[src/rtl/dmem_port_arbiter_pkg.sv]
// Shared definitions for the data-memory port arbiter: word width,
// DMA direction encoding and arbiter state encoding.
package dmem_port_arbiter_pkg;

  localparam int WORD = 32;
  localparam logic [WORD-1:0] WORD_STEP = 32'd4;

  // DMA_WR moves data into memory, DMA_RD moves data out of memory
  typedef enum logic {
    DMA_WR = 1'b0,
    DMA_RD = 1'b1
  } dmaDir_t;

  typedef enum logic [1:0] {
    ARB_IDLE  = 2'd0,
    ARB_BURST = 2'd1,
    ARB_DONE  = 2'd2
  } arbState_t;

endpackage

[src/rtl/dmem_port_arbiter_if.sv]
// Bundle of CPU MEM-stage, DMA burst and data_mem signals around the arbiter.
// The slave modport is the arbiter's view; master is the surrounding system.
interface dmem_port_arbiter_if #(
  parameter int LEN_W = 10
);
  import dmem_port_arbiter_pkg::*;

  logic             cpu_read;
  logic             cpu_write;
  logic [WORD-1:0]  cpu_addr;
  logic [WORD-1:0]  cpu_wdata;
  logic [WORD-1:0]  cpu_rdata;
  logic             cpu_stall;

  logic             dma_start;
  logic             dma_dir;
  logic [WORD-1:0]  dma_base;
  logic [LEN_W-1:0] dma_len;
  logic             dma_busy;
  logic             dma_done;
  logic [WORD-1:0]  dma_wdata;
  logic             dma_wvalid;
  logic             dma_wready;
  logic [WORD-1:0]  dma_rdata;
  logic             dma_rvalid;
  logic             dma_rready;

  logic             mem_read;
  logic             mem_write;
  logic [WORD-1:0]  mem_address;
  logic [WORD-1:0]  mem_write_data;
  logic [WORD-1:0]  mem_read_data;

  modport slave (
    input  cpu_read, cpu_write, cpu_addr, cpu_wdata,
    output cpu_rdata, cpu_stall,
    input  dma_start, dma_dir, dma_base, dma_len, dma_wdata, dma_wvalid, dma_rready,
    output dma_busy, dma_done, dma_wready, dma_rdata, dma_rvalid,
    output mem_read, mem_write, mem_address, mem_write_data,
    input  mem_read_data
  );

  modport master (
    output cpu_read, cpu_write, cpu_addr, cpu_wdata,
    input  cpu_rdata, cpu_stall,
    output dma_start, dma_dir, dma_base, dma_len, dma_wdata, dma_wvalid, dma_rready,
    input  dma_busy, dma_done, dma_wready, dma_rdata, dma_rvalid,
    input  mem_read, mem_write, mem_address, mem_write_data,
    output mem_read_data
  );

endinterface

[src/rtl/dmem_port_arbiter_burst_counter.sv]
// Address and remaining-word tracker for one DMA burst. Loaded at burst
// start, stepped once per granted beat; last flags the final beat.
module dma_burst_counter
  import dmem_port_arbiter_pkg::*;
#(
  parameter int LEN_W = 10
) (
  input  logic             clk,
  input  logic             reset,
  input  logic             load,
  input  logic             step,
  input  logic [WORD-1:0]  baseAddr,
  input  logic [LEN_W-1:0] len,
  output logic [WORD-1:0]  addr,
  output logic             last
);

  logic [LEN_W-1:0] remaining;

  // Address advances one word per beat and wraps naturally at the word width
  always_ff @(posedge clk) begin
    if (reset) begin
      addr      <= '0;
      remaining <= '0;
    end else if (load) begin
      addr      <= baseAddr;
      remaining <= len;
    end else if (step) begin
      addr      <= addr + WORD_STEP;
      remaining <= remaining - LEN_W'(1);
    end
  end

  assign last = (remaining == LEN_W'(1));

endmodule

[src/rtl/dmem_port_arbiter.sv]
// Shares the single data-memory port between the CPU MEM stage and a burst
// DMA engine. The CPU wins by default; a blocked DMA beat is forced through
// (stalling the CPU for one cycle) once it has waited MAX_WAIT cycles.
module dmem_port_arbiter #(
  parameter int LEN_W    = 10,
  parameter int MAX_WAIT = 4
) (
  input  logic               clk,
  input  logic               reset,
  dmem_port_arbiter_if.slave bus
);
  import dmem_port_arbiter_pkg::*;

  localparam int WAIT_W = $clog2(MAX_WAIT + 1);

  arbState_t         state;
  dmaDir_t           dirQ;
  logic [WAIT_W-1:0] waitCnt;

  logic              cpuReq;
  logic              dmaReadyBeat;
  logic              dmaGnt;
  logic              cpuGnt;
  logic              burstLoad;
  logic              burstLast;
  logic [WORD-1:0]   burstAddr;

  assign cpuReq       = bus.cpu_read | bus.cpu_write;
  assign dmaReadyBeat = (state == ARB_BURST) &
                        ((dirQ == DMA_WR) ? bus.dma_wvalid : bus.dma_rready);
  assign dmaGnt       = dmaReadyBeat & (~cpuReq | (waitCnt == WAIT_W'(MAX_WAIT)));
  assign cpuGnt       = cpuReq & ~dmaGnt;
  assign burstLoad    = (state == ARB_IDLE) & bus.dma_start & (bus.dma_len != '0);

  dma_burst_counter #(.LEN_W(LEN_W)) burstCounter (
    .clk      (clk),
    .reset    (reset),
    .load     (burstLoad),
    .step     (dmaGnt),
    .baseAddr (bus.dma_base),
    .len      (bus.dma_len),
    .addr     (burstAddr),
    .last     (burstLast)
  );

  // Burst sequencing plus the starvation counter that forces a DMA beat
  always_ff @(posedge clk) begin
    if (reset) begin
      state   <= ARB_IDLE;
      dirQ    <= DMA_WR;
      waitCnt <= '0;
    end else begin
      case (state)
        ARB_IDLE: begin
          if (bus.dma_start) begin
            if (bus.dma_len != '0) begin
              dirQ  <= dmaDir_t'(bus.dma_dir);
              state <= ARB_BURST;
            end else begin
              state <= ARB_DONE;
            end
          end
        end
        ARB_BURST: begin
          if (dmaGnt && burstLast) begin
            state <= ARB_DONE;
          end
        end
        ARB_DONE: state <= ARB_IDLE;
        default:  state <= ARB_IDLE;
      endcase

      if ((state == ARB_IDLE) || dmaGnt) begin
        waitCnt <= '0;
      end else if (dmaReadyBeat && cpuGnt) begin
        waitCnt <= waitCnt + WAIT_W'(1);
      end
    end
  end

  assign bus.cpu_stall = cpuReq & dmaGnt;
  assign bus.dma_busy  = (state != ARB_IDLE);
  assign bus.dma_done  = (state == ARB_DONE);

  // Steer the memory port to whichever side holds the grant this cycle
  always_comb begin
    bus.mem_read       = 1'b0;
    bus.mem_write      = 1'b0;
    bus.mem_address    = '0;
    bus.mem_write_data = '0;
    bus.cpu_rdata      = '0;
    bus.dma_wready     = 1'b0;
    bus.dma_rvalid     = 1'b0;
    bus.dma_rdata      = '0;
    if (cpuGnt) begin
      bus.mem_read       = bus.cpu_read;
      bus.mem_write      = bus.cpu_write;
      bus.mem_address    = bus.cpu_addr;
      bus.mem_write_data = bus.cpu_wdata;
      bus.cpu_rdata      = bus.mem_read_data;
    end else if (dmaGnt) begin
      bus.mem_address = burstAddr;
      if (dirQ == DMA_WR) begin
        bus.mem_write      = 1'b1;
        bus.mem_write_data = bus.dma_wdata;
        bus.dma_wready     = 1'b1;
      end else begin
        bus.mem_read   = 1'b1;
        bus.dma_rvalid = 1'b1;
        bus.dma_rdata  = bus.mem_read_data;
      end
    end
  end

endmodule

[src/flat_wrapper.sv]
// flat-port wrapper written by rule: the top's interface ports become plain ports
module dmem_port_arbiter_flat import dmem_port_arbiter_pkg::*;
#(
  parameter int LEN_W    = 10,
  parameter int MAX_WAIT = 4
)
  (clk, reset, bus_cpu_read, bus_cpu_write, bus_cpu_addr, bus_cpu_wdata, bus_cpu_rdata, bus_cpu_stall, bus_dma_start, bus_dma_dir, bus_dma_base, bus_dma_len, bus_dma_wdata, bus_dma_wvalid, bus_dma_rready, bus_dma_busy, bus_dma_done, bus_dma_wready, bus_dma_rdata, bus_dma_rvalid, bus_mem_read, bus_mem_write, bus_mem_address, bus_mem_write_data, bus_mem_read_data);
  dmem_port_arbiter_if #(.LEN_W(LEN_W)) bus_i ();
  input  logic clk;
  input  logic reset;
  input wire logic [$bits(bus_i.cpu_read)-1:0] bus_cpu_read;
  input wire logic [$bits(bus_i.cpu_write)-1:0] bus_cpu_write;
  input wire logic [$bits(bus_i.cpu_addr)-1:0] bus_cpu_addr;
  input wire logic [$bits(bus_i.cpu_wdata)-1:0] bus_cpu_wdata;
  output wire logic [$bits(bus_i.cpu_rdata)-1:0] bus_cpu_rdata;
  output wire logic [$bits(bus_i.cpu_stall)-1:0] bus_cpu_stall;
  input wire logic [$bits(bus_i.dma_start)-1:0] bus_dma_start;
  input wire logic [$bits(bus_i.dma_dir)-1:0] bus_dma_dir;
  input wire logic [$bits(bus_i.dma_base)-1:0] bus_dma_base;
  input wire logic [$bits(bus_i.dma_len)-1:0] bus_dma_len;
  input wire logic [$bits(bus_i.dma_wdata)-1:0] bus_dma_wdata;
  input wire logic [$bits(bus_i.dma_wvalid)-1:0] bus_dma_wvalid;
  input wire logic [$bits(bus_i.dma_rready)-1:0] bus_dma_rready;
  output wire logic [$bits(bus_i.dma_busy)-1:0] bus_dma_busy;
  output wire logic [$bits(bus_i.dma_done)-1:0] bus_dma_done;
  output wire logic [$bits(bus_i.dma_wready)-1:0] bus_dma_wready;
  output wire logic [$bits(bus_i.dma_rdata)-1:0] bus_dma_rdata;
  output wire logic [$bits(bus_i.dma_rvalid)-1:0] bus_dma_rvalid;
  output wire logic [$bits(bus_i.mem_read)-1:0] bus_mem_read;
  output wire logic [$bits(bus_i.mem_write)-1:0] bus_mem_write;
  output wire logic [$bits(bus_i.mem_address)-1:0] bus_mem_address;
  output wire logic [$bits(bus_i.mem_write_data)-1:0] bus_mem_write_data;
  input wire logic [$bits(bus_i.mem_read_data)-1:0] bus_mem_read_data;
  assign bus_i.cpu_read = bus_cpu_read;
  assign bus_i.cpu_write = bus_cpu_write;
  assign bus_i.cpu_addr = bus_cpu_addr;
  assign bus_i.cpu_wdata = bus_cpu_wdata;
  assign bus_cpu_rdata = bus_i.cpu_rdata;
  assign bus_cpu_stall = bus_i.cpu_stall;
  assign bus_i.dma_start = bus_dma_start;
  assign bus_i.dma_dir = bus_dma_dir;
  assign bus_i.dma_base = bus_dma_base;
  assign bus_i.dma_len = bus_dma_len;
  assign bus_i.dma_wdata = bus_dma_wdata;
  assign bus_i.dma_wvalid = bus_dma_wvalid;
  assign bus_i.dma_rready = bus_dma_rready;
  assign bus_dma_busy = bus_i.dma_busy;
  assign bus_dma_done = bus_i.dma_done;
  assign bus_dma_wready = bus_i.dma_wready;
  assign bus_dma_rdata = bus_i.dma_rdata;
  assign bus_dma_rvalid = bus_i.dma_rvalid;
  assign bus_mem_read = bus_i.mem_read;
  assign bus_mem_write = bus_i.mem_write;
  assign bus_mem_address = bus_i.mem_address;
  assign bus_mem_write_data = bus_i.mem_write_data;
  assign bus_i.mem_read_data = bus_mem_read_data;
  dmem_port_arbiter #(.LEN_W(LEN_W), .MAX_WAIT(MAX_WAIT)) u_core (.clk(clk), .reset(reset), .bus(bus_i));
endmodule
[config.mk]
export PLATFORM = ihp-sg13g2
export DESIGN_NAME = dmem_port_arbiter_flat
export DESIGN_NICKNAME = d
export VERILOG_FILES = /design/src/rtl/dmem_port_arbiter_pkg.sv /design/src/rtl/dmem_port_arbiter_if.sv /design/src/rtl/dmem_port_arbiter_burst_counter.sv /design/src/rtl/dmem_port_arbiter.sv /design/src/flat_wrapper.sv
export SDC_FILE = /design/constraint.sdc
export NUM_CORES = 1
export LEC_CHECK = 0
export ABC_AREA = 1
export BUFFER_PORTS_ARGS = -buffer_cell sg13g2_buf_1
export CORE_MARGIN = 22
export CORE_UTILIZATION = 45
export DETAILED_ROUTE_END_ITERATION = 6
export PLACE_DENSITY = 0.84
export SYNTH_ARGS = -nofsm -noshare
export SYNTH_HDL_FRONTEND = slang
export SYNTH_SLANG_ARGS = --single-unit
[constraint.sdc]
create_clock -name clk -period 2.4 [get_ports clk]
set_clock_uncertainty 0.05 [all_clocks]
set_input_delay 0.48 -clock clk [delete_from_list [all_inputs] [get_ports clk]]
set_output_delay 0.48 -clock clk [all_outputs]
set_load 0.005 [all_outputs]
# Word level (Yosys, flattened, before mapping)
# Index checks and enable logic that the tools add are counted.
[classes]
addsub = 3
n_eq_ne = 6
muxes = 26
n_bitwise = 10
n_reduce_logical = 10
[op_table]
columns = ["operator", "count"]
rows = [
  ["$mux 32", 11],
  ["$add 32x3->32 const B", 1],
  ["$mux 10", 2],
  ["$eq 10x1->1 const B", 1],
  ["$reduce_bool 10->1", 1],
  ["$sub 10x1->10 const B", 1],
  ["$mux 1", 9],
  ["$and 1x1->1", 6],
  ["$mux 2", 3],
  ["$ne 2x2->1 const B", 2],
  ["$pmux 2 s2", 1],
  ["$reduce_bool 2->1", 2],
  ["$add 3x1->3 const B", 1],
  ["$eq 3x3->1 const B", 1],
  ["$reduce_and 3->1", 1],
  ["$eq 2x1->1 const B", 1],
  ["$eq 2x2->1 const B", 1],
  ["$logic_and 1x1->1", 2],
  ["$logic_not 2->1", 1],
  ["$not 1->1", 2],
  ["$or 1x1->1", 2],
  ["$reduce_and 2->1", 1],
  ["$reduce_or 2->1", 1],
  ["$logic_or 1x1->1", 1],
]
[totals]
ff_bits = 48
inputBits = 178
word_cells = 60

# Depth between registers and ports, before layout
# Gate-level depths: netlist of run 1.
[depth]
depth_word = 7
ltp_mapped = 17
depth_no_buf = 17

# Cells and area by module
# Synthesis of run 1 repeated with hierarchy kept, for this count alone.
[hier_totals]
cells_unflattened = 686
area_unflattened_um2 = 7668.1
[modules_own_cells]
columns = ["module", "n_inst", "cells_each", "area_each_um2", "seq_area_each_um2"]
rows = [
  ["dma_burst_counter", 1, 302, 4338.7, 2057.5],
  ["dmem_port_arbiter", 1, 384, 3329.4, 293.9],
]

# Least setup slack after synthesis of run 1
# No wires, ideal clock.
[synth_path]
path_kind = "flip-flop to flip-flop"
from = "register u_core.burstCounter.addr[4]"
to = "register u_core.burstCounter.addr[29]"
setup_ns = 0.126
arrival_ns = 1.958
setup_slack_ns = 0.266
path_stages_with_launch = 15
path_buffers = 0
cell_sequence = "dfrbpq_1 nand3_1 nor3_2 nand4_1 nor3_2 nand4_1 nor3_2 nand4_1 nor3_2 nand4_1 nor3_2 nand2_1 nand2_1 nand3b_1 a21oi_1"
[synth_between]
elab_chain_len = 3
[synth_lines]
columns = ["element", "line", "text"]
rows = [
  ["start: declaration", "dmem_port_arbiter_burst_counter.sv:14", "output logic [WORD-1:0] addr,"],
  ["start signal: assignment", "dmem_port_arbiter_burst_counter.sv:26", "addr <= baseAddr;"],
  ["start signal: assignment", "dmem_port_arbiter_burst_counter.sv:29", "addr <= addr + WORD_STEP;"],
  ["$add 32x3->32", "dmem_port_arbiter_burst_counter.sv:29", ""],
  ["$mux 32", "dmem_port_arbiter_burst_counter.sv:28", "end else if (step) begin"],
  ["$mux 32", "dmem_port_arbiter_burst_counter.sv:25", "end else if (load) begin"],
]
# No other way between the ends. The select of a mux whose other input is x is not followed.
# A chain may end at the register's enable or synchronous reset.

# Final worst setup path of run 1
# Ends and elaborated chain as after synthesis.

==> out/metrics.cfg, run 1 <==
[grt]
grt_pass1_vias = 5178
grt_first_pass_wirelength_um = 37600
grt_max_degree = 9
grt_remaining_overflow = 0
antenna_found_initial = 0
grt_usage_pct = 11.6

[pwr]
total_power_mw = 1.94
p_per_area_nw_per_um2 = 191
peakVddDrop_uv = 4760
p_leak_nw = 374

[setup_path]
crit_type = flop to flop
worstReg2RegStart = u_core.burstCounter.addr[4]
path_max_fanout = 4
startpoint = u_core.burstCounter.addr[4]
worstPathRequired_ns = 2.45
regToRegSetupSlack_ns = 0.11
end_kind = flop
cp.arrival_ns = 2.34
start_kind = flop
worstSetupEndpoint = u_core.burstCounter.addr[29]
ff2ff_path_depth = 16
r2r_end = u_core.burstCounter.addr[29]

[layout]
final_nets = 1229
syn2layout_area_growth_pct = 42.0
fill_cells = 916
drive_gt1_share_pct = 2.86
final_area_um2 = 10200
layout_common_cells = 377 x buf_1, 120 x inv_1, 98 x nand2_1, 95 x nor2_1, 82 x o21ai_1
diodes = 0
layout_commonest_cell = buf_1

[drt]
vias = 5466
drt-total-wl_um = 26600
drcViolationCount = 0
wl_metal4_um = 882
wire_per_inst_um = 25.4
dr.pass1.iters = 4
wl_metal3_um = 12700
detail_route.wirelength.metal2_um = 13100
viasPerCell = 5.21
drtAntennaViolNets = 0
drt_iter0_drc = 291

[sta]
period_share_pct = 95.6
holdWs_ns = 0.251
period_minus_slack_ns = 2.29
slew_headroom_pct = 89.5
tightest_slew_ns = 0.262
layout_setup_ws_ns = 0.106
drv_fanout = 0
clock.fmax_mhz = 436
finalHoldViolations = 0
finalSetupViolations = 0
final_max_slew_viol_count = 0

[synthesis]
syn_area_um2 = 7180
syn_inst = 644
yosys_warnings = 1
yosysUniqueCellTypes = 26
synth_seq_cells = 48
synth-seq-area-share_pct = 32.8
synth.avg_cell_area_um2 = 11.1

[die]
die_area_um2 = 29000
rows = 33
ios = 313
tapCellCount = 0
start_util_pct = 45.8
die_h_um = 170
fp.dieW_um = 170
coreArea_um2 = 15700

[cts]
tritoncts = built
numCtsBuffers = 9
path_clk_slew_ns = 0.05
cts.sinks = 48
worstSkewPairLatency_ns = 0.23
clockBufferDepth = 2
htree_levels = 3
clockRootBuffer = buf_4

[job]
cap_violations = 0

[placement]
place_ws_ns = 0.0965
placed_cell_area_um2 = 9960
gp_congestion = 0.709
portBuffers = 312
dp_hpwl_um = 23500

[run_status]
status = finished, final reports clean

[min_path]
min_path_type = flop to flop
min_from = u_core.burstCounter.addr[0]

-- cells in the mapped netlist (all sizes together) --
| cell type | n | area share, % |
|---|---|---|
| inv | 120 | 9.1 |
| dlygate4sd2 | 1 | 0.20 |
| nand2b | 5 | 0.63 |
| buf | 36 | 4.4 |
| nor2 | 95 | 9.6 |
| a22oi | 27 | 4.1 |
| a221oi | 4 | 0.81 |
| a21o | 5 | 0.88 |
| nand2 | 99 | 10 |
| and4 | 1 | 0.20 |
| nor3 | 18 | 2.8 |
| nor2b | 5 | 0.63 |
| dfrbpq | 48 | 33 |
| xnor2 | 7 | 1.4 |
| nand4 | 8 | 1.2 |
| nand3 | 21 | 2.7 |
| o21ai | 82 | 10 |
| and3 | 2 | 0.35 |
| nand3b | 5 | 0.88 |
| or2 | 2 | 0.25 |
| a21oi | 48 | 6.1 |
| tiehi | 1 | 0.10 |
| nor4 | 4 | 0.61 |
-- state kept, by name, indices dropped and copies added, names as in the netlist --
signal / count
u_core.burstCounter.addr: 32
u_core.burstCounter.remaining: 10
u_core.dirQ: 1
u_core.state: 2
u_core.waitCnt: 3
-- stage by stage --
stage	instances	setup TNS (ns)	utilization (%)
after floorplan	691	0	-
final	1049	0	65.0
after global placement	1033	0	63.5
after detailed placement	1033	0	63.5
after global routing	1049	-0.264	65.0
after CTS	1042	0	64.3
-- what timing repair did --
item                       CTS  global route
hold buffers                 0             0
setup buffers                0             7
setup endpoints to repair    0            79
resized for setup            0             9
-- routing by layer --
| metal | GRT usage, % | vias up | part of all wire [%] |
|---|---|---|---|
| Metal1 | - | 2874 | - |
| Metal2 | 28.4 | 2427 | 49 |
| Metal3 | 18.8 | 165 | 48 |
| Metal4 | 0.552 | 0 | 3.3 |
| Metal5 | 0 | - | 0 |
-- where the power goes --
part,total [mW],switching (mW),internal (mW)
clock network,0.312,0.173,0.138
registers,1.18,0.0306,1.15
logic,0.449,0.271,0.178
total,1.94,0.475,1.47
-- how the worst min path moves through the flow --
stage / end / slack [ns] / depth (start not counted)
6_report: u_core.burstCounter.addr[0] / 0.25 / 2
5_1_grt: u_core.burstCounter.addr[0] / 0.27 / 2
4_1_cts: u_core.burstCounter.addr[0] / 0.25 / 2
3_5_place_dp: u_core.burstCounter.addr[0] / 0.24 / 2
3_3_place_gp: u_core.burstCounter.addr[0] / 0.23 / 2
2_1_floorplan: u_core.burstCounter.addr[0] / 0.22 / 2
-- worst max-delay path, cell delays in order, from the launching register on --
cell and delay [ns]:
dfrbpq_1 0.21, nand3_1 0.13, nor3_2 0.13, nand4_1 0.16, nor3_2 0.11, nand4_1 0.17
nor3_2 0.16, nand4_1 0.16, buf_2 0.12, nor3_2 0.11, nand4_1 0.14, buf_2 0.12
nor3_2 0.11, nand2_1 0.09, nand2_1 0.05, nand3b_1 0.08, a21oi_1 0.07
-- area by class of cell --
cell class	count	area (um2)	share of cell area (%)
multi-input cells	438	3880	38.1
flip-flops and latches	48	2350	23.1
inverters	120	653	6.41
clock buffers	9	131	1.28
tie cells	48	348	3.42
repair buffers	386	2830	27.7
-- cell families (layout without fill, tap and decap cells) --
family	count (synthesis)	count (layout)	share of synthesized area (%)
buffers and inverters	157	515	13.7
xor gates and xnor gates	7	7	1.42
other	1	48	0.101
DFF	48	48	32.8
and+or+nand+nor	265	265	29.8
AOI/OAI and AO/OA	166	166	22.2
Power figures use the tool's default switching activity.
==> inputs of run 2 (changes only) <==
--- a/config.mk
+++ b/config.mk
@@ -7,10 +7,12 @@
 export LEC_CHECK = 0
 export ABC_AREA = 1
 export BUFFER_PORTS_ARGS = -buffer_cell sg13g2_buf_1
+export CORE_ASPECT_RATIO = 0.9
 export CORE_MARGIN = 22
 export CORE_UTILIZATION = 45
 export DETAILED_ROUTE_END_ITERATION = 6
 export PLACE_DENSITY = 0.84
+export REMOVE_ABC_BUFFERS = 1
 export SYNTH_ARGS = -nofsm -noshare
 export SYNTH_HDL_FRONTEND = slang
 export SYNTH_SLANG_ARGS = --single-unit
==> out/metrics.cfg, run 2 (synthesis gave the netlist of run 1 again) <==
[run_status]
status = finished, final reports clean

[setup_path]
end_kind = flop
start_kind = flop
ff2ff_path_depth = 15
path_max_fanout = 3
cp.arrival_ns = 2.44
worstPathRequired_ns = 2.45
crit_type = flop to flop

[layout]
final_nets = 1231
top_register = u_core.burstCounter.addr
largest_register_ffs = 32
diodes = 0
layout_commonest_cell = buf_1
drive_gt1_share_pct = 3.43
finalNonFillerCells = 1051
biggestRegsByFlops = u_core.burstCounter.addr x32, u_core.burstCounter.remaining x10, u_core.waitCnt x3
final_util_pct = 65.5
syn2layout_area_growth_pct = 42.2
layout_common_cells = 376 x buf_1, 119 x inv_1, 97 x nand2_1, 94 x nor2_1, 82 x o21ai_1

[die]
tapCellCount = 0
coreArea_um2 = 15600
fp.dieW_um = 177
rows = 31
die_h_um = 164
ios = 313
start_util_pct = 46.1
die_area_um2 = 29000

[grt]
grt_usage_pct = 11.7
antenna_found_initial = 0
grt_first_pass_wirelength_um = 37800
grt_max_degree = 9
grt_pass1_vias = 5231
grt_remaining_overflow = 0

[sta]
fin_tns_setup_ns = 0
clock.fmax_mhz = 419
tightest_slew_ns = 0.403
finalHoldViolations = 0
period_minus_slack_ns = 2.39
finalSetupViolations = 0
slew_headroom_pct = 83.9
drv_fanout = 0
rsz0062_at_grt = yes
final_max_slew_viol_count = 0
holdWs_ns = 0.263
period_share_pct = 99.4
layout_setup_ws_ns = 0.0144

[placement]
dp_hpwl_um = 23600
gp_congestion = 0.712
place_ws_ns = -0.0134
portBuffers = 312
dp.cells = 1030

[drt]
dr.pass1.iters = 4
wl_metal3_um = 13300
drcViolationCount = 0
drtAntennaViolNets = 0
drt-total-wl_um = 26700
wl_metal4_um = 1190
detail_route.wirelength.metal2_um = 12100
vias = 5575
wire_per_inst_um = 25.4
drt_iter0_drc = 335
viasPerCell = 5.30

[cts]
clockRootBuffer = buf_4
tritoncts = built
path_clk_slew_ns = 0.05
clockBufferDepth = 2
worstSkewPairLatency_ns = 0.23
htree_levels = 3
cts.sinks = 48
numCtsBuffers = 9

[pwr]
peakVddDrop_uv = 3860
p_leak_nw = 371
p_per_area_nw_per_um2 = 190

[min_path]
hold_depth = 2
min_path_type = flop to flop

[job]
cap_violations = 0

## run 2: critical path, stage by stage (launching register included)
cell and delay (ns):
dfrbpq_2 0.20, nand3_1 0.12, nor3_2 0.11, nand4_1 0.16, nor3_2 0.13, nand4_1 0.21, nor3_2 0.17, nand4_1 0.22
nor3_2 0.16, nand4_1 0.19, buf_2 0.14, nor3_2 0.11, nand2_1 0.11, nand2_1 0.05, nand3_1 0.07, a21oi_1 0.07
## run 2: power breakdown
group	switching (mW)	internal, mW
sequential	0.0313	1.15
clock	0.168	0.138
combinational	0.271	0.180
## run 2: repair_timing
item / 4_1_cts / 5_1_grt
pin swaps: 1 / 9
hold buffers: 0 / 0
setup buffers: 1 / 11
resized for setup: 1 / 10
setup endpoints to repair: 2 / 20
## run 2: per-layer routing
metal	GRT usage [%]	share of wire, %	vias up
Metal5	0.195	0.53	-
Metal1	-	-	2876
Metal3	19.7	50	186
Metal2	27.8	45	2503
Metal4	0.207	4.4	10
## run 2: final timing paths
path | from | to | slack, ns
max | u_core.burstCounter.addr[4] | u_core.burstCounter.addr[28] | 0.01
min | u_core.waitCnt[0] | u_core.waitCnt[0] | 0.26
max reg2reg | u_core.burstCounter.addr[4] | u_core.burstCounter.addr[28] | 0.01
min reg2reg | u_core.waitCnt[0] | u_core.waitCnt[0] | 0.26
## run 2: layout make-up
class / instances / area (um2)
tie cells: 48 / 348
repair buffers: 388 / 2840
multi-input cells: 438 / 3880
flip-flops and latches: 48 / 2360
clock buffers: 9 / 131
fillers: 883 / 5370
inverters: 120 / 655
## run 2: per-stage QoR
step                      area, um2  power (mW)
after floorplan                7190        1.41
after global placement         9940        1.63
after detailed placement       9940        1.64
after CTS                     10100        1.95
after global routing          10200        2.04
final                         10200        1.94
==> inputs of run 3 (changes only) <==
--- a/config.mk
+++ b/config.mk
@@ -9,10 +9,11 @@
 export BUFFER_PORTS_ARGS = -buffer_cell sg13g2_buf_1
 export CORE_ASPECT_RATIO = 0.9
 export CORE_MARGIN = 22
-export CORE_UTILIZATION = 45
+export CORE_UTILIZATION = 46
 export DETAILED_ROUTE_END_ITERATION = 6
 export PLACE_DENSITY = 0.84
 export REMOVE_ABC_BUFFERS = 1
 export SYNTH_ARGS = -nofsm -noshare
 export SYNTH_HDL_FRONTEND = slang
+export SYNTH_HIERARCHICAL = 1
 export SYNTH_SLANG_ARGS = --single-unit
==> out/metrics.cfg, run 3 <==
[layout]
final_nets = 1277
finalNonFillerCells = 1097
drive_gt1_share_pct = 7.11
diodes = 0
syn2layout_area_growth_pct = 38.7
layout_common_cells = 375 x buf_1, 142 x inv_1, 92 x nor2_1, 76 x nand2_1, 76 x o21ai_1
biggestRegsByFlops = u_core/burstCounter/addr x32, u_core/burstCounter/remaining x10, u_core/waitCnt x3
regArea_um2 = 2360
multi_input_area_um2 = 4060
final_util_pct = 64.7
fill_cells = 919
layout_commonest_cell = buf_1
top_register = u_core/burstCounter/addr
largest_register_ffs = 32

[cts]
worstSkewPairLatency_ns = 0.24
htree_levels = 3
clockRootBuffer = buf_4
numCtsBuffers = 9
tritoncts = built
cts.sinks = 48
path_clk_slew_ns = 0.04
clockBufferDepth = 2

[synthesis]
synthTopCellsByArea = dfrbpq_1 31%, inv_1 10%, o21ai_1 9.0%, nor2_1 8.7%, nand2_1 7.3%
synth-seq-area-share_pct = 30.7
syn_inst = 686
synthFlopType = dfrbpq_1
synth_top_area_share_pct = 30.7
syn_area_um2 = 7670
synth_common_cells = 142 x inv_1, 92 x nor2_1, 77 x nand2_1
synth_most_common_cell = inv_1
yosysTopAreaCell = dfrbpq_1
yosys_warnings = 5
synth_seq_cells = 48
synth.avg_cell_area_um2 = 11.2
yosysUniqueCellTypes = 29

[drt]
viasPerCell = 5.02
drt_iter0_drc = 259
wl_metal4_um = 619
drtAntennaViolNets = 0
wire_per_inst_um = 23.9
wl_metal3_um = 13200
dr.pass1.iters = 4
detail_route.wirelength.metal2_um = 12400
drcViolationCount = 0
drt-total-wl_um = 26300
vias = 5511

[setup_path]
r2r_end = u_core/burstCounter/addr[31]
ff2ff_path_depth = 15
crit_type = flop to flop
path_max_fanout = 4
crit_path_frequent_cell = nor3_2
end_kind = flop
worstSetupEndpoint = u_core/burstCounter/addr[31]
slowest_delay_ns = 0.20
worstPathRequired_ns = 2.46
worst-path-buf-inv = 1
critPathSlowestCell = dfrbpq_2
worstPathCellList = nand3_1 > nor3_2 > nand4_1 > nor3_2 > nand4_1 > nor3_2 > nand4_1 > nor3_2 > nand4_1 > nor3_2 > buf_2 > nand3_1 > nand2b_1 > nand3_1 > a21oi_1
worstReg2RegStart = u_core/burstCounter/addr[4]
path_depth = 15
regToRegSetupSlack_ns = -0.02
start_kind = flop
cp.arrival_ns = 2.48
crit_family = simple AND/OR/NAND/NOR gates
startpoint = u_core/burstCounter/addr[4]

[placement]
place_ws_ns = -0.0712
portBuffers = 312
dp_hpwl_um = 22900
gp_congestion = 0.743
dp.cells = 1075

[die]
fp.dieW_um = 180
tapCellCount = 0
ios = 313
coreArea_um2 = 16400
die_area_um2 = 30000
die_h_um = 166
rows = 32
start_util_pct = 46.7

[pwr]
p_leak_nw = 403
sw_frac_of_total_pct = 23.9
p_per_area_nw_per_um2 = 182
p_clk_share_pct = 16.1
p_sw_mw = 0.464
peakVddDrop_uv = 9460
internal_power_mw = 1.48
p_comb_share_pct = 22.9
pwr-share-seq_pct = 61.0

[sta]
rsz0062_at_grt = yes
layout_setup_ws_ns = -0.0234
drv_fanout = 0
final_max_slew_viol_count = 0
holdWs_ns = 0.280
finalSetupViolations = 2
period_minus_slack_ns = 2.42
clock.fmax_mhz = 413
period_share_pct = 101
tightest_slew_ns = 0.265
slew_headroom_pct = 89.4
finalHoldViolations = 0

[min_path]
min_path_type = flop to flop
hold_depth = 2

[grt]
grt_max_degree = 9
antenna_found_initial = 0
gr-usage-metal2_pct = 25.5
grt_first_pass_wirelength_um = 38600
grt_usage_pct = 11.4
grtUsagemetal4_pct = 0.359
grt_remaining_overflow = 0
grt_pass1_vias = 5341
top_usage_layer = Metal2
gr-usage-metal3_pct = 20.1

[job]
cap_violations = 0

[run_status]
violations = setup timing
status = complete, but fails checks

-- run 3: cell types whose count changed after synthesis, sizes merged, moves of 3 or more --
cell and change:
a22oi +9, nand2b +12, nor3 -12, o21ai -6, nand3 +15, a21o -5, nand2 +13, and2 +3
inv +25, nor2b +3, a221oi -3, xnor2 -4
-- run 3: worst register-to-register path, stage by stage, from the launching register on --
cell and delay, ns:
dfrbpq_2 0.20, nand3_1 0.12, nor3_2 0.14, nand4_1 0.17
nor3_2 0.16, nand4_1 0.18, nor3_2 0.17, nand4_1 0.18
nor3_2 0.16, nand4_1 0.18, nor3_2 0.14, buf_2 0.12
nand3_1 0.12, nand2b_1 0.07, nand3_1 0.07, a21oi_1 0.07
-- run 3: logic make-up (layout without fill, tap and decap cells) --
family                 after synthesis  in the layout  share of synthesized area (%)
flip-flops                          48             48                           30.7
AND/OR/NAND/NOR                    290            290                           32.1
buffers and inverters              181            546                           16.3
XOR/XNOR                             3              3                          0.568
other                                2             48                          0.189
AO/OA/AOI/OAI                      162            162                           20.1
-- run 3: routing by layer --
layer / share of wire, % / vias up
Metal1: - / 2977
Metal2: 47 / 2406
Metal3: 50 / 124
Metal4: 2.4 / 4
Metal5: 0.27 / -
-- run 3: power by group through the flow --
stage,clock [mW],sequential [mW],combinational [mW]
floorplan,0,1.19,0.217
global placement,0,1.20,0.427
detailed placement,0,1.20,0.436
CTS,0.326,1.18,0.438
global route,0.350,1.19,0.496
finish,0.313,1.18,0.444
-- run 3: worst min path at each step --
stage / start / slack, ns / end
floorplan: u_core/burstCounter/remaining[6] / 0.24 / u_core/burstCounter/remaining[6]
global placement: u_core/burstCounter/remaining[7] / 0.26 / u_core/burstCounter/remaining[7]
detailed placement: u_core/burstCounter/remaining[7] / 0.26 / u_core/burstCounter/remaining[7]
CTS: u_core/burstCounter/remaining[7] / 0.28 / u_core/burstCounter/remaining[7]
global route: u_core/burstCounter/remaining[7] / 0.30 / u_core/burstCounter/remaining[7]
finish: u_core/burstCounter/remaining[7] / 0.28 / u_core/burstCounter/remaining[7]
-- run 3: layout make-up --
class / instances / area share [%]
Tie cell: 48 / 3.28
Sequential cell: 48 / 22.2
Multi-Input combinational cell: 455 / 38.1
Clock buffer: 9 / 1.23
Inverter: 145 / 7.54
Timing Repair Buffer: 392 / 27.7
-- run 3: through the flow --
step           power (mW)  cell area [um2]  TNS (ns)
2_1_floorplan        1.40             7560    -40.87
3_3_place_gp         1.62            10400         0
3_5_place_dp         1.63            10400    -0.174
4_1_cts              1.95            10600         0
5_1_grt              2.03            10600    -0.928
6_report             1.94            10600   -0.0274
-- run 3: timing repair --
action,4_1_cts,5_1_grt
endpoints found under the setup margin,5,7
hold endpoints to repair,0,0
pin swaps,1,8
cloned,0,0
hold buffers,0,0
resized for setup,0,4
setup buffers,3,10
